This design was run with a modified .lib file in place of the original IHP SG13G2 PDK's. Gate delays, capacitances and power were changed (see the excerpt below), so these are not the results of the original IHP SG13G2. The PDK's .lef, .gds and wire RC files are unchanged.

<file path="src/rtl/async_input_conditioner_if.sv">
// rtl/async_input_conditioner_if.sv - raw level in, conditioned level and edge strobes out
interface async_input_conditioner_if;
    logic async_in;
    logic level_out;
    logic rise_pulse;
    logic fall_pulse;
    logic busy;

    modport master (
        output async_in,
        input  level_out,
        input  rise_pulse,
        input  fall_pulse,
        input  busy
    );

    modport slave (
        input  async_in,
        output level_out,
        output rise_pulse,
        output fall_pulse,
        output busy
    );
endinterface

</file>
<file path="src/rtl/async_input_conditioner.sv">
// rtl/async_input_conditioner.sv - synchronizer plus debounce FSM with registered level and edge strobes
module async_input_conditioner #(
    parameter int SYNC_STAGES    = 2,
    parameter int DEBOUNCE_COUNT = 16
) (
    input  logic                       clk,
    input  logic                       reset,
    async_input_conditioner_if.slave   bus
);
    localparam int CW = $clog2(DEBOUNCE_COUNT + 1);
    localparam logic [CW-1:0] CNT_LAST = CW'(DEBOUNCE_COUNT - 1);

    typedef enum logic [1:0] {
        STABLE_LOW,
        WAIT_HIGH,
        STABLE_HIGH,
        WAIT_LOW
    } state_t;

    logic [SYNC_STAGES-1:0] sync_q;
    logic                   s;
    state_t                 state_q, state_d;
    logic [CW-1:0]          cnt_q, cnt_d;
    logic                   rise_d, fall_d;
    logic                   level_q, rise_q, fall_q, busy_q;

    always_ff @(posedge clk) begin
        if (reset) begin
            sync_q <= '0;
        end else begin
            sync_q <= {sync_q[SYNC_STAGES-2:0], bus.async_in};
        end
    end

    assign s = sync_q[SYNC_STAGES-1];

    always_comb begin
        state_d = state_q;
        cnt_d   = cnt_q;
        rise_d  = 1'b0;
        fall_d  = 1'b0;
        case (state_q)
            STABLE_LOW: begin
                cnt_d = '0;
                if (s) begin
                    if (DEBOUNCE_COUNT == 1) begin
                        state_d = STABLE_HIGH;
                        rise_d  = 1'b1;
                    end else begin
                        state_d = WAIT_HIGH;
                        cnt_d   = CW'(1);
                    end
                end
            end
            WAIT_HIGH: begin
                if (!s) begin
                    state_d = STABLE_LOW;
                    cnt_d   = '0;
                end else if (cnt_q == CNT_LAST) begin
                    state_d = STABLE_HIGH;
                    rise_d  = 1'b1;
                    cnt_d   = '0;
                end else begin
                    cnt_d = cnt_q + 1'b1;
                end
            end
            STABLE_HIGH: begin
                cnt_d = '0;
                if (!s) begin
                    if (DEBOUNCE_COUNT == 1) begin
                        state_d = STABLE_LOW;
                        fall_d  = 1'b1;
                    end else begin
                        state_d = WAIT_LOW;
                        cnt_d   = CW'(1);
                    end
                end
            end
            WAIT_LOW: begin
                if (s) begin
                    state_d = STABLE_HIGH;
                    cnt_d   = '0;
                end else if (cnt_q == CNT_LAST) begin
                    state_d = STABLE_LOW;
                    fall_d  = 1'b1;
                    cnt_d   = '0;
                end else begin
                    cnt_d = cnt_q + 1'b1;
                end
            end
            default: begin
                state_d = STABLE_LOW;
                cnt_d   = '0;
            end
        endcase
    end

    // Outputs are registered from next-state so they track the state register exactly.
    always_ff @(posedge clk) begin
        if (reset) begin
            state_q <= STABLE_LOW;
            cnt_q   <= '0;
            level_q <= 1'b0;
            rise_q  <= 1'b0;
            fall_q  <= 1'b0;
            busy_q  <= 1'b0;
        end else begin
            state_q <= state_d;
            cnt_q   <= cnt_d;
            level_q <= (state_d == STABLE_HIGH) || (state_d == WAIT_LOW);
            rise_q  <= rise_d;
            fall_q  <= fall_d;
            busy_q  <= (state_d == WAIT_HIGH) || (state_d == WAIT_LOW);
        end
    end

    assign bus.level_out  = level_q;
    assign bus.rise_pulse = rise_q;
    assign bus.fall_pulse = fall_q;
    assign bus.busy       = busy_q;
endmodule

</file>
<file path="src/flat_wrapper.sv">
// flat-port wrapper written by rule: the top's interface ports become plain ports
module async_input_conditioner_flat 
#(
    parameter int SYNC_STAGES    = 2,
    parameter int DEBOUNCE_COUNT = 16
)
  (clk, reset, bus_async_in, bus_level_out, bus_rise_pulse, bus_fall_pulse, bus_busy);
  async_input_conditioner_if bus_i ();
  input  logic clk;
  input  logic reset;
  input wire logic [$bits(bus_i.async_in)-1:0] bus_async_in;
  output wire logic [$bits(bus_i.level_out)-1:0] bus_level_out;
  output wire logic [$bits(bus_i.rise_pulse)-1:0] bus_rise_pulse;
  output wire logic [$bits(bus_i.fall_pulse)-1:0] bus_fall_pulse;
  output wire logic [$bits(bus_i.busy)-1:0] bus_busy;
  assign bus_i.async_in = bus_async_in;
  assign bus_level_out = bus_i.level_out;
  assign bus_rise_pulse = bus_i.rise_pulse;
  assign bus_fall_pulse = bus_i.fall_pulse;
  assign bus_busy = bus_i.busy;
  async_input_conditioner #(.SYNC_STAGES(SYNC_STAGES), .DEBOUNCE_COUNT(DEBOUNCE_COUNT)) u_core (.clk(clk), .reset(reset), .bus(bus_i));
endmodule
</file>
<file path="config.mk">
export PLATFORM = ihp-sg13g2
export DESIGN_NAME = async_input_conditioner_flat
export DESIGN_NICKNAME = d
export VERILOG_FILES = /design/src/rtl/async_input_conditioner_if.sv /design/src/rtl/async_input_conditioner.sv /design/src/flat_wrapper.sv
export SDC_FILE = /design/constraint.sdc
export NUM_CORES = 1
export LEC_CHECK = 0
export BUFFER_PORTS_ARGS = -buffer_cell sg13g2_buf_2
export CORE_AREA = 17 17 80 83
export CTS_BUF_LIST = sg13g2_buf_8
export CTS_CLUSTER_SIZE = 7
export DETAILED_ROUTE_END_ITERATION = 10
export DIE_AREA = 0 0 97 100
export LIB_FILES = /design/modified/sg13g2_stdcell_typ_1p20V_25C.lib
export MAX_ROUTING_LAYER = Metal4
export PLACE_DENSITY_LB_ADDON = 0.08
export SLEW_MARGIN = 30
export SYNTH_ARGS = -nofsm -noshare
export SYNTH_HDL_FRONTEND = slang
export SYNTH_SLANG_ARGS = --single-unit
</file>
<file path="constraint.sdc">
create_clock -name clk -period 1 [get_ports clk]
set_clock_uncertainty 0.15 [all_clocks]
set_input_delay 0.15 -clock clk [delete_from_list [all_inputs] [get_ports clk]]
set_output_delay 0.15 -clock clk [all_outputs]
set_load 0.05 [all_outputs]
</file>
<file path="ihp-sg13g2_excerpts/config.mk">
# Some lines of ihp-sg13g2/config.mk
# The design's config.mk overrides what is set with ?=.
export DONT_USE_CELLS += \
sg13g2_lgcp_1 \
sg13g2_sighold \
sg13g2_slgcp_1 \
sg13g2_dfrbp_2
export IO_PLACER_V ?= Metal2
export IO_PLACER_H ?= Metal3
export CORE_MARGIN ?= 17.5
export PLACE_DENSITY ?= 0.65
export MIN_ROUTING_LAYER    ?= Metal2
export MAX_ROUTING_LAYER    ?= Metal5
</file>
<file path="ihp-sg13g2_excerpts/tech.lef">
# Some lines of ihp-sg13g2/lef/sg13g2_tech.lef
LAYER Metal1
  TYPE ROUTING ;
  DIRECTION HORIZONTAL ;
  PITCH 0.42 ;
  WIDTH 0.16 ;
END Metal1
LAYER Metal2
  TYPE ROUTING ;
  DIRECTION VERTICAL ;
  PITCH 0.48 ;
  WIDTH 0.20 ;
END Metal2
LAYER Metal3
  TYPE ROUTING ;
  DIRECTION HORIZONTAL ;
  PITCH 0.42 ;
  WIDTH 0.20 ;
END Metal3
LAYER Metal4
  TYPE ROUTING ;
  DIRECTION VERTICAL ;
  PITCH 0.48 ;
  WIDTH 0.20 ;
END Metal4
LAYER Metal5
  TYPE ROUTING ;
  DIRECTION HORIZONTAL ;
  PITCH 0.42 ;
  WIDTH 0.20 ;
END Metal5
# Some lines of ihp-sg13g2/lef/sg13g2_stdcell.lef
SITE CoreSite
  CLASS CORE ;
  SIZE 0.48 BY 3.78 ;
END CoreSite
</file>
<file path="ihp-sg13g2_excerpts/setRC.tcl">
# Some lines of ihp-sg13g2/setRC.tcl
# Resistance in kohm and capacitance in pF, per um of wire. Final timing uses extracted values instead.
set_layer_rc -layer Metal2 -resistance 2.53519E-03 -capacitance 1.69121E-04
set_layer_rc -layer Metal3 -resistance 1.54329E-03 -capacitance 1.82832E-04
set_layer_rc -layer Metal4 -resistance 6.31424E-04 -capacitance 1.66454E-04
set_layer_rc -layer Metal5 -resistance 6.84051E-04 -capacitance 8.57431E-05
set_wire_rc -signal -resistance 2.07259E-03 -capacitance 1.73072E-04
set_wire_rc -clock -resistance 2.48603E-03 -capacitance 1.44812E-04
</file>
<file path="ihp-sg13g2_excerpts/modified/cells.lib">
/* Modified .lib (not the original IHP SG13G2 values) */
/* An excerpt, not the whole library; the values are the modified ones that the flow read. It holds,
   for a selection of cell families, the type with the most total area after synthesis of run 1. It
   also covers part of the worst setup path after synthesis of run 1. Delay tables are given for
   some arcs of that path, cut to the rows and columns near its slews and loads. Where several
   tables fit an arc's edges, the slowest sets its delay; tables that set no delay on this path are
   left out. Further tables are examples, with their first few index points only. Other cells,
   attributes and tables are omitted. */
/* /design/modified/sg13g2_stdcell_typ_1p20V_25C.lib (modified) */
library (sg13g2_stdcell_typ_1p20V_25C) {
  delay_model : table_lookup;
  capacitive_load_unit (1,pf);
  leakage_power_unit : "1pW";
  time_unit : "1ns";
  voltage_unit : "1V";
  nom_voltage : 1.2;
  power_lut_template (POWER_7x7ds1) {
    variable_1 : input_transition_time;
    variable_2 : total_output_net_capacitance;
  }
  lu_table_template (TIMING_DELAY_7x7ds1) {
    variable_1 : input_net_transition;
    variable_2 : total_output_net_capacitance;
  }
  power_lut_template (passive_POWER_7x1ds1) {
    variable_1 : input_transition_time;
  }
  cell (sg13g2_a221oi_1) {
    area : 14.5152;
    cell_leakage_power : 153.12;
    pin (Y) {
      direction : "output";
      function : "!((A1*A2)+(B1*B2)+C1)";
      timing () {
        related_pin : "A1";
        timing_sense : negative_unate;
        timing_type : combinational;
        cell_rise (TIMING_DELAY_7x7ds1) {
          index_1 ("0.0186, 0.0966");
          index_2 ("0.001, 0.0234");
          values ( \
            "0.0715493, 0.205925", \
            "0.0905418, 0.226326" \
          );
        }
      }
    }
    pin (A1) {
      direction : "input";
      capacitance : 0.00272923;
    }
    pin (A2) {
      direction : "input";
      capacitance : 0.00276227;
    }
    pin (B1) {
      direction : "input";
      capacitance : 0.00269057;
    }
    pin (B2) {
      direction : "input";
      capacitance : 0.00277894;
    }
    pin (C1) {
      direction : "input";
      capacitance : 0.00262743;
    }
  }
  cell (sg13g2_and2_1) {
    area : 9.072;
    cell_leakage_power : 125.225;
    pin (X) {
      direction : "output";
      function : "(A*B)";
      timing () {
        related_pin : "A";
        timing_sense : positive_unate;
        timing_type : combinational;
        cell_rise (TIMING_DELAY_7x7ds1) {
          index_1 ("0.0186, 0.0966, 0.174");
          index_2 ("0.001, 0.0234");
          values ( \
            "0.0590048, 0.120223", \
            "0.0876536, 0.149738", \
            "0.106454, 0.169274" \
          );
        }
      }
    }
    pin (A) {
      direction : "input";
      capacitance : 0.0021866;
    }
    pin (B) {
      direction : "input";
      capacitance : 0.00218106;
    }
  }
  cell (sg13g2_buf_1) {
    area : 7.2576;
    cell_leakage_power : 114.73;
    pin (X) {
      direction : "output";
      function : "A";
      timing () {
        related_pin : "A";
        timing_sense : positive_unate;
        timing_type : combinational;
        cell_rise (TIMING_DELAY_7x7ds1) {
          index_1 ("0.0186, 0.0966, 0.174");
          index_2 ("0.001, 0.0234");
          values ( \
            "0.0367787, 0.0853331", \
            "0.061401, 0.110429", \
            "0.0768031, 0.126376" \
          );
        }
      }
    }
    pin (A) {
      direction : "input";
      capacitance : 0.00226339;
    }
  }
  cell (sg13g2_dfrbpq_1) {
    area : 48.9888;
    cell_leakage_power : 377.782;
    pin (Q) {
      direction : "output";
      function : "IQ";
      timing () {
        related_pin : "CLK";
        timing_sense : non_unate;
        timing_type : rising_edge;
        cell_rise (TIMING_DELAY_7x7ds1) {
          index_1 ("0.0186, 0.0966");
          index_2 ("0.0648, 0.108");
          values ( \
            "0.245822, 0.333087", \
            "0.273492, 0.360815" \
          );
        }
      }
    }
    pin (CLK) {
      direction : "input";
      capacitance : 0.00335131;
      internal_power () {
        rise_power (passive_POWER_7x1ds1) {
          index_1 ("0.0186, 0.0966");
          values ( \
            "0.0107154, 0.0103407" \
          );
        }
      }
    }
    pin (D) {
      direction : "input";
      capacitance : 0.00171774;
    }
    pin (RESET_B) {
      direction : "input";
      capacitance : 0.00615486;
    }
    ff (IQ,IQN) {
      clear : "RESET_B'";
      clocked_on : "CLK";
      next_state : "D";
    }
  }
  cell (sg13g2_mux2_1) {
    area : 18.144;
    cell_leakage_power : 261.119;
    pin (X) {
      direction : "output";
      function : "(!S*A0)+(S*A1)";
      timing () {
        related_pin : "A0";
        timing_sense : positive_unate;
        timing_type : combinational;
        cell_rise (TIMING_DELAY_7x7ds1) {
          index_1 ("0.0186, 0.0966, 0.174");
          index_2 ("0.001, 0.0234, 0.039");
          values ( \
            "0.0606548, 0.114873, 0.148953", \
            "0.08792, 0.142394, 0.176548", \
            "0.106474, 0.161633, 0.195897" \
          );
        }
      }
    }
    pin (A0) {
      direction : "input";
      capacitance : 0.0025303;
    }
    pin (A1) {
      direction : "input";
      capacitance : 0.002625;
    }
    pin (S) {
      direction : "input";
      capacitance : 0.00459578;
    }
  }
  cell (sg13g2_nand2b_1) {
    area : 9.072;
    cell_leakage_power : 111.898;
    pin (Y) {
      direction : "output";
      function : "!(!A_N*B)";
      timing () {
        related_pin : "A_N";
        timing_sense : positive_unate;
        timing_type : combinational;
        cell_rise (TIMING_DELAY_7x7ds1) {
          index_1 ("0.0186, 0.0966, 0.174");
          index_2 ("0.001, 0.0234, 0.039");
          values ( \
            "0.0312539, 0.0705378, 0.0966504", \
            "0.0512647, 0.090891, 0.117116", \
            "0.063885, 0.103874, 0.130057" \
          );
        }
      }
    }
    pin (A_N) {
      direction : "input";
      capacitance : 0.00295968;
    }
    pin (B) {
      direction : "input";
      capacitance : 0.00399349;
    }
  }
  cell (sg13g2_nor2b_1) {
    area : 9.072;
    cell_leakage_power : 105.509;
    pin (Y) {
      direction : "output";
      function : "!(A+!B_N)";
      timing () {
        related_pin : "B_N";
        timing_sense : positive_unate;
        timing_type : combinational;
        cell_rise (TIMING_DELAY_7x7ds1) {
          index_1 ("0.0966, 0.174");
          index_2 ("0.001, 0.0234, 0.039");
          values ( \
            "0.0917232, 0.206177, 0.284539", \
            "0.11048, 0.225092, 0.303425" \
          );
        }
      }
      internal_power () {
        related_pin : "B_N";
        rise_power (POWER_7x7ds1) {
          index_1 ("0.0186, 0.0966, 0.174");
          index_2 ("0.001, 0.0234, 0.039");
          values ( \
            "0.00353633, 0.00367189, 0.00366221", \
            "0.00345558, 0.0036291, 0.00370503", \
            "0.00342855, 0.00358793, 0.00359346" \
          );
        }
      }
    }
    pin (A) {
      direction : "input";
      capacitance : 0.00304042;
    }
    pin (B_N) {
      direction : "input";
      capacitance : 0.00235657;
    }
  }
  cell (sg13g2_tiehi) {
    area : 7.2576;
    cell_leakage_power : 49.3562;
    pin (L_HI) {
      direction : "output";
      function : "1";
    }
  }
  cell (sg13g2_xor2_1) {
    area : 14.5152;
    cell_leakage_power : 168.183;
    pin (X) {
      direction : "output";
      function : "(A^B)";
      timing () {
        related_pin : "A";
        timing_sense : positive_unate;
        timing_type : combinational;
        when : "!B";
        cell_rise (TIMING_DELAY_7x7ds1) {
          index_1 ("0.174, 0.3294");
          index_2 ("0.001, 0.0234, 0.039");
          values ( \
            "0.146973, 0.292718, 0.392264", \
            "0.187367, 0.332311, 0.431602" \
          );
        }
      }
      internal_power () {
        related_pin : "B";
        rise_power (POWER_7x7ds1) {
          index_1 ("0.0186, 0.0966, 0.174");
          index_2 ("0.001, 0.0234");
          values ( \
            "0.00660518, 0.00621598", \
            "0.00595742, 0.00590582", \
            "0.00581274, 0.00583243" \
          );
        }
      }
    }
    pin (A) {
      direction : "input";
      capacitance : 0.0064347;
    }
    pin (B) {
      direction : "input";
      capacitance : 0.00575188;
    }
  }
}
</file>
The following results are with the modified .lib, not the original.
# Yosys cells after proc, flatten, opt, wreduce, memory -nomap -nowiden
# Cells that the tools add are included.
dict set report word_totals {
  register_bits 13
  input_bits 3
  output_inout_bits 4
  elab_cells 37
}
dict set report classes {
  n_addsub 1
  n_eq_ne 7
  mux 14
  n_bitwise 3
  n_reduce_logical 5
}
# op count
set op_table {}
lappend op_table {{$pmux 5 s4} 1}
lappend op_table {{$mux 5} 3}
lappend op_table {{$mux 2} 6}
lappend op_table {{$eq 2x2->1 const B} 4}
lappend op_table {{$pmux 2 s4} 1}
lappend op_table {{$reduce_or 3->1} 2}
lappend op_table {{$add 5x1->5 const B} 1}
lappend op_table {{$eq 5x4->1 const B} 1}
lappend op_table {{$eq 2x1->1 const B} 2}
lappend op_table {{$mux 1} 3}
lappend op_table {{$not 1->1} 3}
lappend op_table {{$logic_not 2->1} 1}
lappend op_table {{$logic_or 1x1->1} 2}

# Depth between registers and ports, before layout
# Gate-level depths: netlist of run 1.
dict set report logic_depth {
  depth_word 6
  ltp_mapped 3
  mapped_depth_nobuf 3
}

# Worst setup path after synthesis of run 1
# OpenSTA, ideal clock, no wires.
dict set report synth_path {
  path_type {register -> register}
  startpoint {reg, netlist name u_core.bus.level_out}
  endpoint {reg u_core.state_q[0]}
  setup_time_ps 84
  arrival_time_ps 600
  required_ps 766
  path_slack_ps 166
  path_stages_with_launch 4
  n_path_buf 0
  synth_period_minus_slack_ps 834
  cell_sequence {dfrbpq_1 > xor2_1 > nor2b_1 > and2_1}
}
# element line_no
set synth_lines {}
lappend synth_lines {{to (signal assigned)} async_input_conditioner.sv:108} ;# state_q <= state_d;
lappend synth_lines {{to (decl)} async_input_conditioner.sv:22} ;# state_t state_q, state_d;

# The excerpt's cells in the synthesized netlist of run 1
# cell_type count area_um2
set synth_cells_by_type {}
lappend synth_cells_by_type {dfrbpq_1 11 538.9}
lappend synth_cells_by_type {nor2b_1 6 54.4}
lappend synth_cells_by_type {xor2_1 3 43.5}
lappend synth_cells_by_type {nand2b_1 3 27.2}
lappend synth_cells_by_type {mux2_1 1 18.1}
lappend synth_cells_by_type {a221oi_1 1 14.5}
lappend synth_cells_by_type {and2_1 1 9.1}
lappend synth_cells_by_type {buf_1 1 7.3}
lappend synth_cells_by_type {tiehi 1 7.3}
lappend synth_cells_by_type {{other types (7)} 12 108.9}
lappend synth_cells_by_type {{all cells} 40 829.2}

# Slew, load and delay along the worst setup path after synthesis of run 1
# OpenSTA, ideal clock, no wires.
dict set report synth_launch {
  path_type {register -> register}
  launch_clk_at_ns 0.0000
}
# cell_type arc edges input_slew_ns output_load_pF arc_delay_ns
set synth_path_arcs {}
lappend synth_path_arcs {dfrbpq_1 CLK->Q rise->rise 0.0000 0.0660 0.2417}
lappend synth_path_arcs {xor2_1 A->X rise->rise 0.2000 0.0064 0.1892}
lappend synth_path_arcs {nor2b_1 B_N->Y rise->rise 0.1059 0.0022 0.1001}
lappend synth_path_arcs {and2_1 A->X rise->rise 0.0407 0.0017 0.0691}
dict set report synth_capture {
  arrival_time_ns 0.6000
  required_ns 0.7656
  path_slack_ns 0.1656
}

The following results are with the modified .lib, not the original.
==> impl_metrics.toml, run 1 <==
[clock_network]
postCtsResizedCells = 0
ctsHoldBuffers = 0
clk_pin_slew_ns = 0.02
clock_tree.buffer_depth = 2
htree_levels = 1
worstSkewPairLatency_ns = 0.09
cts_sinks = 11
cts_tree = "done"
cts_setup_buffers = 0
cts_buffers = 3
cts-root-buf = "buf_8"

[pwr]
power.total_mw = 0.880
irDropWorstVdd_v = 0.00212
leakagePower_nw = 148
p_per_area_nw_per_um2 = 852

[finish]
final_cell_mix = "dfrbpq_1, tiehi, nor2b_1, buf_2, nor2_1"
nNetsFinal = 64
final_area_um2 = 1030
num_antenna_cells = 0
area_growth_pct = 24.5
drive_above_1_share = 0.150
n_fill_cell = 259
fin_util = 0.274
regArea_um2 = 539
multi_input_area_um2 = 276

[detailed_routing]
drc = 0
post_drt_via_cell_ratio = 4.97
wl_per_cell_um = 18.0
drt_iter0_drc = 11
postRouteAntennaNets = 0
routed_wl_mm = 1.08
drtPass1Iterations = 3
via_count = 298

[sta]
fin_crit_ns = 0.742
hold_slack_ns = 0.0264
rsz0062_at_grt = "no"
fin_crit_sh = 0.742
tightest_slew_ns = 0.105
drv_slew = 0
slew-limit-headroom = 0.958
hold_viol_final = 0
timing.fmax_mhz = 1350
fanout_violations = 0
finalSetupViolations = 0
setup_tns_ns = 0

[worst_setup_path]
crit_slowest_cell = "dfrbpq_1"
startpoint_type = "flip-flop"
critPathCaptureType = "flip-flop"
worstPathArrival_ns = 0.60
endpoint = "u_core.cnt_q[4]"
rr_endpoint = "u_core.cnt_q[4]"
crit_start = "u_core.bus.level_out"
required_ns = 0.85
cp_max_fo = 5
ff2ff_path_depth = 3
r2r_setup_slack_ns = 0.26
crit_chain = "xor2_1 -> nand3b_1 -> nor2_1"
max_stage_delay_ns = 0.17
critical_path_class = "flip-flop to flip-flop"
r2r_start = "u_core.bus.level_out"

[floorplan]
die_y_um = 100
die_w_um = 97
ioPinCount = 7
initial_core_util = 0.220
core_area_um2 = 3770
die_area_um2 = 9700
rows = 16
tapcell.inserted = 0

[synthesis]
synthesis.area_um2 = 829
synth.distinct_cells = 16
ys_ff_latch = 11
syn_inst = 40
yosysSeqAreaShare = 0.650
yosysWarnings = 1
synth.avg_cell_area_um2 = 20.7

[global_routing]
grt_pass1_wl_mm = 1.81
grt_max_degree = 9
antenna_found_initial = 0
grt_util_metal4 = 0
busiest_layer = "Metal2"
grt_overflow = 0
use_metal3 = 0.0380
grt_usage = 0.0282
metal2_usage = 0.0426
grt_pass1_vias = 316

[placed_design]
routabilityCongestion = 0.571
dpl_cell_area_um2 = 956
place.detailed.hpwl_um = 841
io_buffers = 6

[worst_hold_path]
hold_class = "primary input to flip-flop"

[job]
drv_cap = 0

[status]
status = "complete, no violations"
-- power by group --
part / total (mW) / switching [mW] / internal [mW]
logic: 0.0196 / 0.0125 / 0.00709
registers: 0.588 / 0.00298 / 0.585
clock network: 0.272 / 0.123 / 0.149
total: 0.880 / 0.139 / 0.741
-- worst min-delay path by stage --
stage               startpoint               end  cells after the start
2_1_floorplan  u_core.cnt_q[4]   u_core.cnt_q[4]                      2
3_5_place_dp   u_core.cnt_q[4]   u_core.cnt_q[4]                      2
5_1_grt           bus_async_in  u_core.sync_q[0]                      2
3_3_place_gp   u_core.cnt_q[4]   u_core.cnt_q[4]                      2
6_report          bus_async_in  u_core.sync_q[0]                      2
4_1_cts           bus_async_in  u_core.sync_q[0]                      2
-- worst max-delay path: cells and delay by family (launching register included) --
family	cells	cell delay, ns
simple gates	2	0.18
flops	1	0.17
xor+xnor	1	0.15
-- synth_stat cells --
master    instances  share of area
dfrbpq_1         11           0.65
nor2b_1           6          0.066
nor2_1            4          0.035
nand2b_1          3          0.033
xor2_1            3          0.053
nand2_1           2          0.018
nor3_1            2          0.022
a221oi_1          1          0.018
and2_1            1          0.011
buf_1             1         0.0088
mux2_1            1          0.022
nand3_1           1          0.011
nand3b_1          1          0.015
nand4_1           1          0.013
tiehi             1         0.0088
xnor2_1           1          0.018
-- area by class of cell --
| class | count | share of cell area |
|---|---|---|
| multi-input cells | 27 | 0.267 |
| clock buffers | 3 | 0.0685 |
| repair buffers | 7 | 0.0598 |
| tie cells | 11 | 0.0773 |
| flip-flops and latches | 11 | 0.522 |
| clock inverters | 1 | 0.00527 |
-- state kept, by name, summed over array words and instances, names as in the netlist --
name                   cells
u_core.bus.fall_pulse      1
u_core.bus.level_out       1
u_core.bus.rise_pulse      1
u_core.cnt_q               5
u_core.state_q             1
u_core.sync_q              2
-- routing by layer --
metal   share of wire  vias to the layer above  wire length (um)
Metal1              -                      170                 -
Metal2           0.45                      126               489
Metal3           0.54                        2               584
Metal4         0.0019                        0                 2
Metal5              0                        -                 0
-- metrics by stage --
step,std cells,setup WS [ns]
final,60,0.258
after global routing,60,0.171
after CTS,60,0.242
after detailed placement,56,0.249
after global placement,56,0.255
after floorplan,50,0.166
-- logic make-up (layout without fill, tap and decap cells) --
kind of cell	Yosys count	count (layout)	share of synthesized area
simple gates	21	21	0.223
mux	1	1	0.0219
compound gates	1	1	0.0175
flops	11	11	0.650
other cells	1	11	0.00875
buf+inv	1	11	0.00875
xor+xnor	4	4	0.0700
(Power assumes the default switching activity.)
==> inputs of run 2 (changes only) <==
clock period = 0.8 ns   (was 1 ns; I/O delays follow)
The following results are with the modified .lib, not the original.
==> impl_metrics.toml, run 2 (synthesized netlist as in run 1, its figures left out) <==
[floorplan]
core_area_um2 = 3770
die_area_um2 = 9700
die_y_um = 100
initial_core_util = 0.220
ioPinCount = 7
die_w_um = 97
rows = 16
tapcell.inserted = 0

[global_routing]
grt_max_degree = 8
antenna_found_initial = 0
grt_usage = 0.0293
grt_pass1_vias = 324
grt_overflow = 0
grt_pass1_wl_mm = 1.90

[detailed_routing]
wl_metal3_um = 582
drc = 0
via_count = 305
post_drt_via_cell_ratio = 4.77
drtPass1Iterations = 3
wl_per_cell_um = 18.3
postRouteAntennaNets = 0
drt_iter0_drc = 13
routed_wl_mm = 1.17
wl_metal4_um = 6
wl_metal2_um = 580

[clock_network]
clk_pin_slew_ns = 0.02
cts_tree = "done"
cts_buffers = 3
clock_tree.buffer_depth = 2
cts_sinks = 11
worstSkewPairLatency_ns = 0.09
cts-root-buf = "buf_8"
cts_setup_buffers = 0
htree_levels = 1

[finish]
largest_reg_flops = 5
area_growth_pct = 30.4
reg_top3 = "u_core.cnt_q (5), u_core.sync_q (2)"
num_antenna_cells = 0
drive_above_1_share = 0.156
nNetsFinal = 68
final_common_cell = "tiehi"
final_cell_mix = "tiehi, dfrbpq_1, nor2b_1, buf_2, nor2_1"
fin_cells = 64
regArea_um2 = 541
n_fill_cell = 255
fin_util = 0.287
multi_input_area_um2 = 276
regMostFlops = "u_core.cnt_q"

[pwr]
pwr-share-comb = 0.027
p_int_mw = 0.930
irDropWorstVdd_v = 0.00918
seq_power_share = 0.665
leakagePower_nw = 147
p_clk_frac = 0.307
p_per_area_nw_per_um2 = 1020
power.total_mw = 1.10
swShare = 0.157
switchingPower_mw = 0.173

[sta]
finalSetupViolations = 0
timing.fmax_mhz = 1390
setup_tns_ns = 0
fin_crit_sh = 0.901
drv_slew = 0
slew-limit-headroom = 0.959
fanout_violations = 0
hold_viol_final = 0
fin_crit_ns = 0.721
tightest_slew_ns = 0.103
hold_slack_ns = 0.0382
rsz0062_at_grt = "no"

[status]
status = "complete, no violations"

[placed_design]
io_buffers = 6
routabilityCongestion = 0.570
place_inst = 58

[worst_setup_path]
critical_path_class = "flip-flop to flip-flop"
required_ns = 0.66
critPathCaptureType = "flip-flop"
startpoint_type = "flip-flop"
worstPathArrival_ns = 0.58
cp_max_fo = 4

[worst_hold_path]
hold_class = "primary input to flip-flop"

[job]
drv_cap = 0
run 2: area by class of cell:
class,count,share of cell area
flip-flops and latches,11,0.500
multi-input cells,27,0.255
repair buffers,11,0.101
tie cells,11,0.0738
clock buffers,3,0.0654
clock inverters,1,0.00503
run 2: worst paths after layout:
| check | slack (ns) | startpoint | endpoint | cells past startpoint |
|---|---|---|---|---|
| max | 0.08 | u_core.sync_q[1] | u_core.state_q[0] | 3 |
| min reg2reg | 0.04 | u_core.sync_q[0] | u_core.sync_q[1] | 1 |
| min | 0.04 | reset | u_core.cnt_q[4] | 3 |
| max reg2reg | 0.08 | u_core.sync_q[1] | u_core.state_q[0] | 3 |
run 2: per-stage QoR:
stage / setup slack, ns / cell area [um^2]
detailed placement: 0.0624 / 973
global placement: 0.0772 / 973
finish: 0.0794 / 1080
global route: 0.0271 / 1080
CTS: 0.0593 / 1080
floorplan: 0.0480 / 904
run 2: power groups by stage:
stage               logic, mW  registers (mW)  clock network, mW
global placement       0.0261           0.739                  0
finish                 0.0301           0.734              0.339
global route           0.0343           0.734              0.380
CTS                    0.0300           0.734              0.352
detailed placement     0.0260           0.739                  0
floorplan              0.0173           0.741                  0
run 2: what timing repair did:
item,4_1_cts,5_1_grt
endpoints found under the setup margin,0,0
resized for setup,0,0
hold buffers,2,0
endpoints found under the hold margin,1,0
run 2: routing by layer:
metal   vias to the layer above  global-route usage  part of all wire
Metal1                      178                   -                 -
Metal5                        -                   -                 0
Metal4                        0                   0            0.0051
Metal2                      125              0.0490              0.50
Metal3                        2              0.0361              0.50
run 2: critical path, stage by stage (launching register included):
cell and delay, ns:
dfrbpq_1 0.15, xor2_1 0.15, nor2b_1 0.11, and2_1 0.08
==> inputs of run 3 (changes only) <==
ABC_AREA = 1   (was not set)
The following results are with the modified .lib, not the original.
==> impl_metrics.toml, run 3 <==
[sta]
drv_slew = 0
rsz0062_at_grt = "no"
fin_crit_ns = 0.690
finalSetupViolations = 0
fanout_violations = 0
timing.fmax_mhz = 1450
tightest_slew_ns = 0.0898
slew-limit-headroom = 0.964
setup_tns_ns = 0
hold_viol_final = 0
fin_crit_sh = 0.863

[clock_network]
cts_buffers = 3
cts_tree = "done"
worstSkewPairLatency_ns = 0.09
cts_sinks = 11
clk_pin_slew_ns = 0.02
cts-root-buf = "buf_8"
clock_tree.buffer_depth = 2
cts_setup_buffers = 0
htree_levels = 1

[finish]
regMostFlops = "u_core.cnt_q"
final_cell_mix = "dfrbpq_1, tiehi, inv_1, buf_2, nand2_1"
fin_util = 0.283
reg_top3 = "u_core.cnt_q (5), u_core.sync_q (2)"
area_growth_pct = 29.5
nNetsFinal = 71
final_area_um2 = 1070
drive_above_1_share = 0.179
num_antenna_cells = 0
largest_reg_flops = 5

[worst_setup_path]
cp_max_fo = 4
critical_path_class = "flip-flop to flip-flop"
required_ns = 0.66
critPathCaptureType = "flip-flop"
worstPathArrival_ns = 0.55
r2r_setup_slack_ns = 0.11
startpoint_type = "flip-flop"
ff2ff_path_depth = 4

[synthesis]
ys_ff_latch = 11
synth_top_area_frac = 0.654
synth.area.top_cells = "dfrbpq_1, nand2_1, inv_1"
yosysWarnings = 1
synth_common_cells = "dfrbpq_1, inv_1, nand2_1"
syn_inst = 44
synth_ff_type = "dfrbpq_1"
synth.distinct_cells = 16
synth_most_common_cell = "dfrbpq_1"
synthesis.area_um2 = 824
synth_largest_area_cell = "dfrbpq_1"
synth.avg_cell_area_um2 = 18.7
yosysSeqAreaShare = 0.654

[pwr]
irDropWorstVdd_v = 0.00188
leakagePower_nw = 147
p_per_area_nw_per_um2 = 1020
power.total_mw = 1.09

[placed_design]
io_buffers = 6
routabilityCongestion = 0.557
dpl_cell_area_um2 = 958

[floorplan]
rows = 16
die_y_um = 100
core_area_um2 = 3770
initial_core_util = 0.218
ioPinCount = 7
die_w_um = 97
die_area_um2 = 9700
tapcell.inserted = 0

[detailed_routing]
postRouteAntennaNets = 0
routed_wl_mm = 1.06
drt_iter0_drc = 40
drtPass1Iterations = 4
drc = 0
post_drt_via_cell_ratio = 4.39
via_count = 294
wl_per_cell_um = 15.9

[global_routing]
grt_usage = 0.0280
grt_pass1_wl_mm = 1.87
antenna_found_initial = 0
grt_pass1_vias = 349
grt_max_degree = 7
grt_overflow = 0

[worst_hold_path]
hold_class = "primary input to flip-flop"
hold_depth = 3

[job]
drv_cap = 0

[status]
status = "complete, no violations"
-- run 3: changes by cell type in the layout (fill, tap and decap cells not counted), moves of 2 or more --
cell,change
inv_1,+6
nand2_1,+3
nor2_1,-3
nor2b_1,-3
xor2_1,-3
a21oi_1,+2
buf_1,-2
nor2b_2,+2
-- run 3: through the flow --
stage,setup slack (ns),hold WS [ns],cells
after floorplan,0.0199,0.00728,54
after global placement,0.105,0.0358,61
final,0.110,0.0281,67
after global routing,0.0242,0.0373,67
after CTS,0.100,0.0268,67
after detailed placement,0.110,0.0384,61
-- run 3: worst paths after layout --
kind                                       from                end
worst min-delay path                      reset  u_core.state_q[0]
worst min register to register  u_core.cnt_q[4]    u_core.cnt_q[4]
worst max-delay path            u_core.cnt_q[0]  u_core.state_q[0]
worst max register to register  u_core.cnt_q[0]  u_core.state_q[0]
-- run 3: routing by layer --
metal,track usage,wire length [um]
Metal5,-,0
Metal4,0,10
Metal3,0.0319,504
Metal2,0.0506,547
-- run 3: kinds of logic after synthesis --
group                  Yosys count  synth area share
flip-flops                      11             0.654
AO/OA/AOI/OAI                    4            0.0485
XOR/XNOR                         1            0.0176
AND/OR/NAND/NOR                 21             0.231
other                            1           0.00881
buffers and inverters            6            0.0396
-- run 3: cell type report --
cell class                      count  area, um^2
Clock inverter                      1        5.44
Sequential cell                    11         539
Inverter                            6        32.7
Multi-Input combinational cell     26         245
Clock buffer                        3        70.8
Fill cell                         259        2710
Tie cell                           11        79.8
Timing Repair Buffer                9        94.3
-- run 3: critical path, stage by stage, from the launching register on --
cell	delay, ns
dfrbpq_1	0.15
nand3_1	0.08
nor2b_2	0.09
nand3_1	0.07
nor2b_1	0.07
-- run 3: timing repair --
item / CTS / global route
hold buffers: 2 / 0
hold endpoints to repair: 3 / 0
resized for setup: 0 / 0
-- run 3: power by group --
group          total, mW  internal, mW  switching (mW)
Sequential         0.734         0.731         0.00251
Combinational     0.0278        0.0114          0.0164
Clock              0.329         0.186           0.143
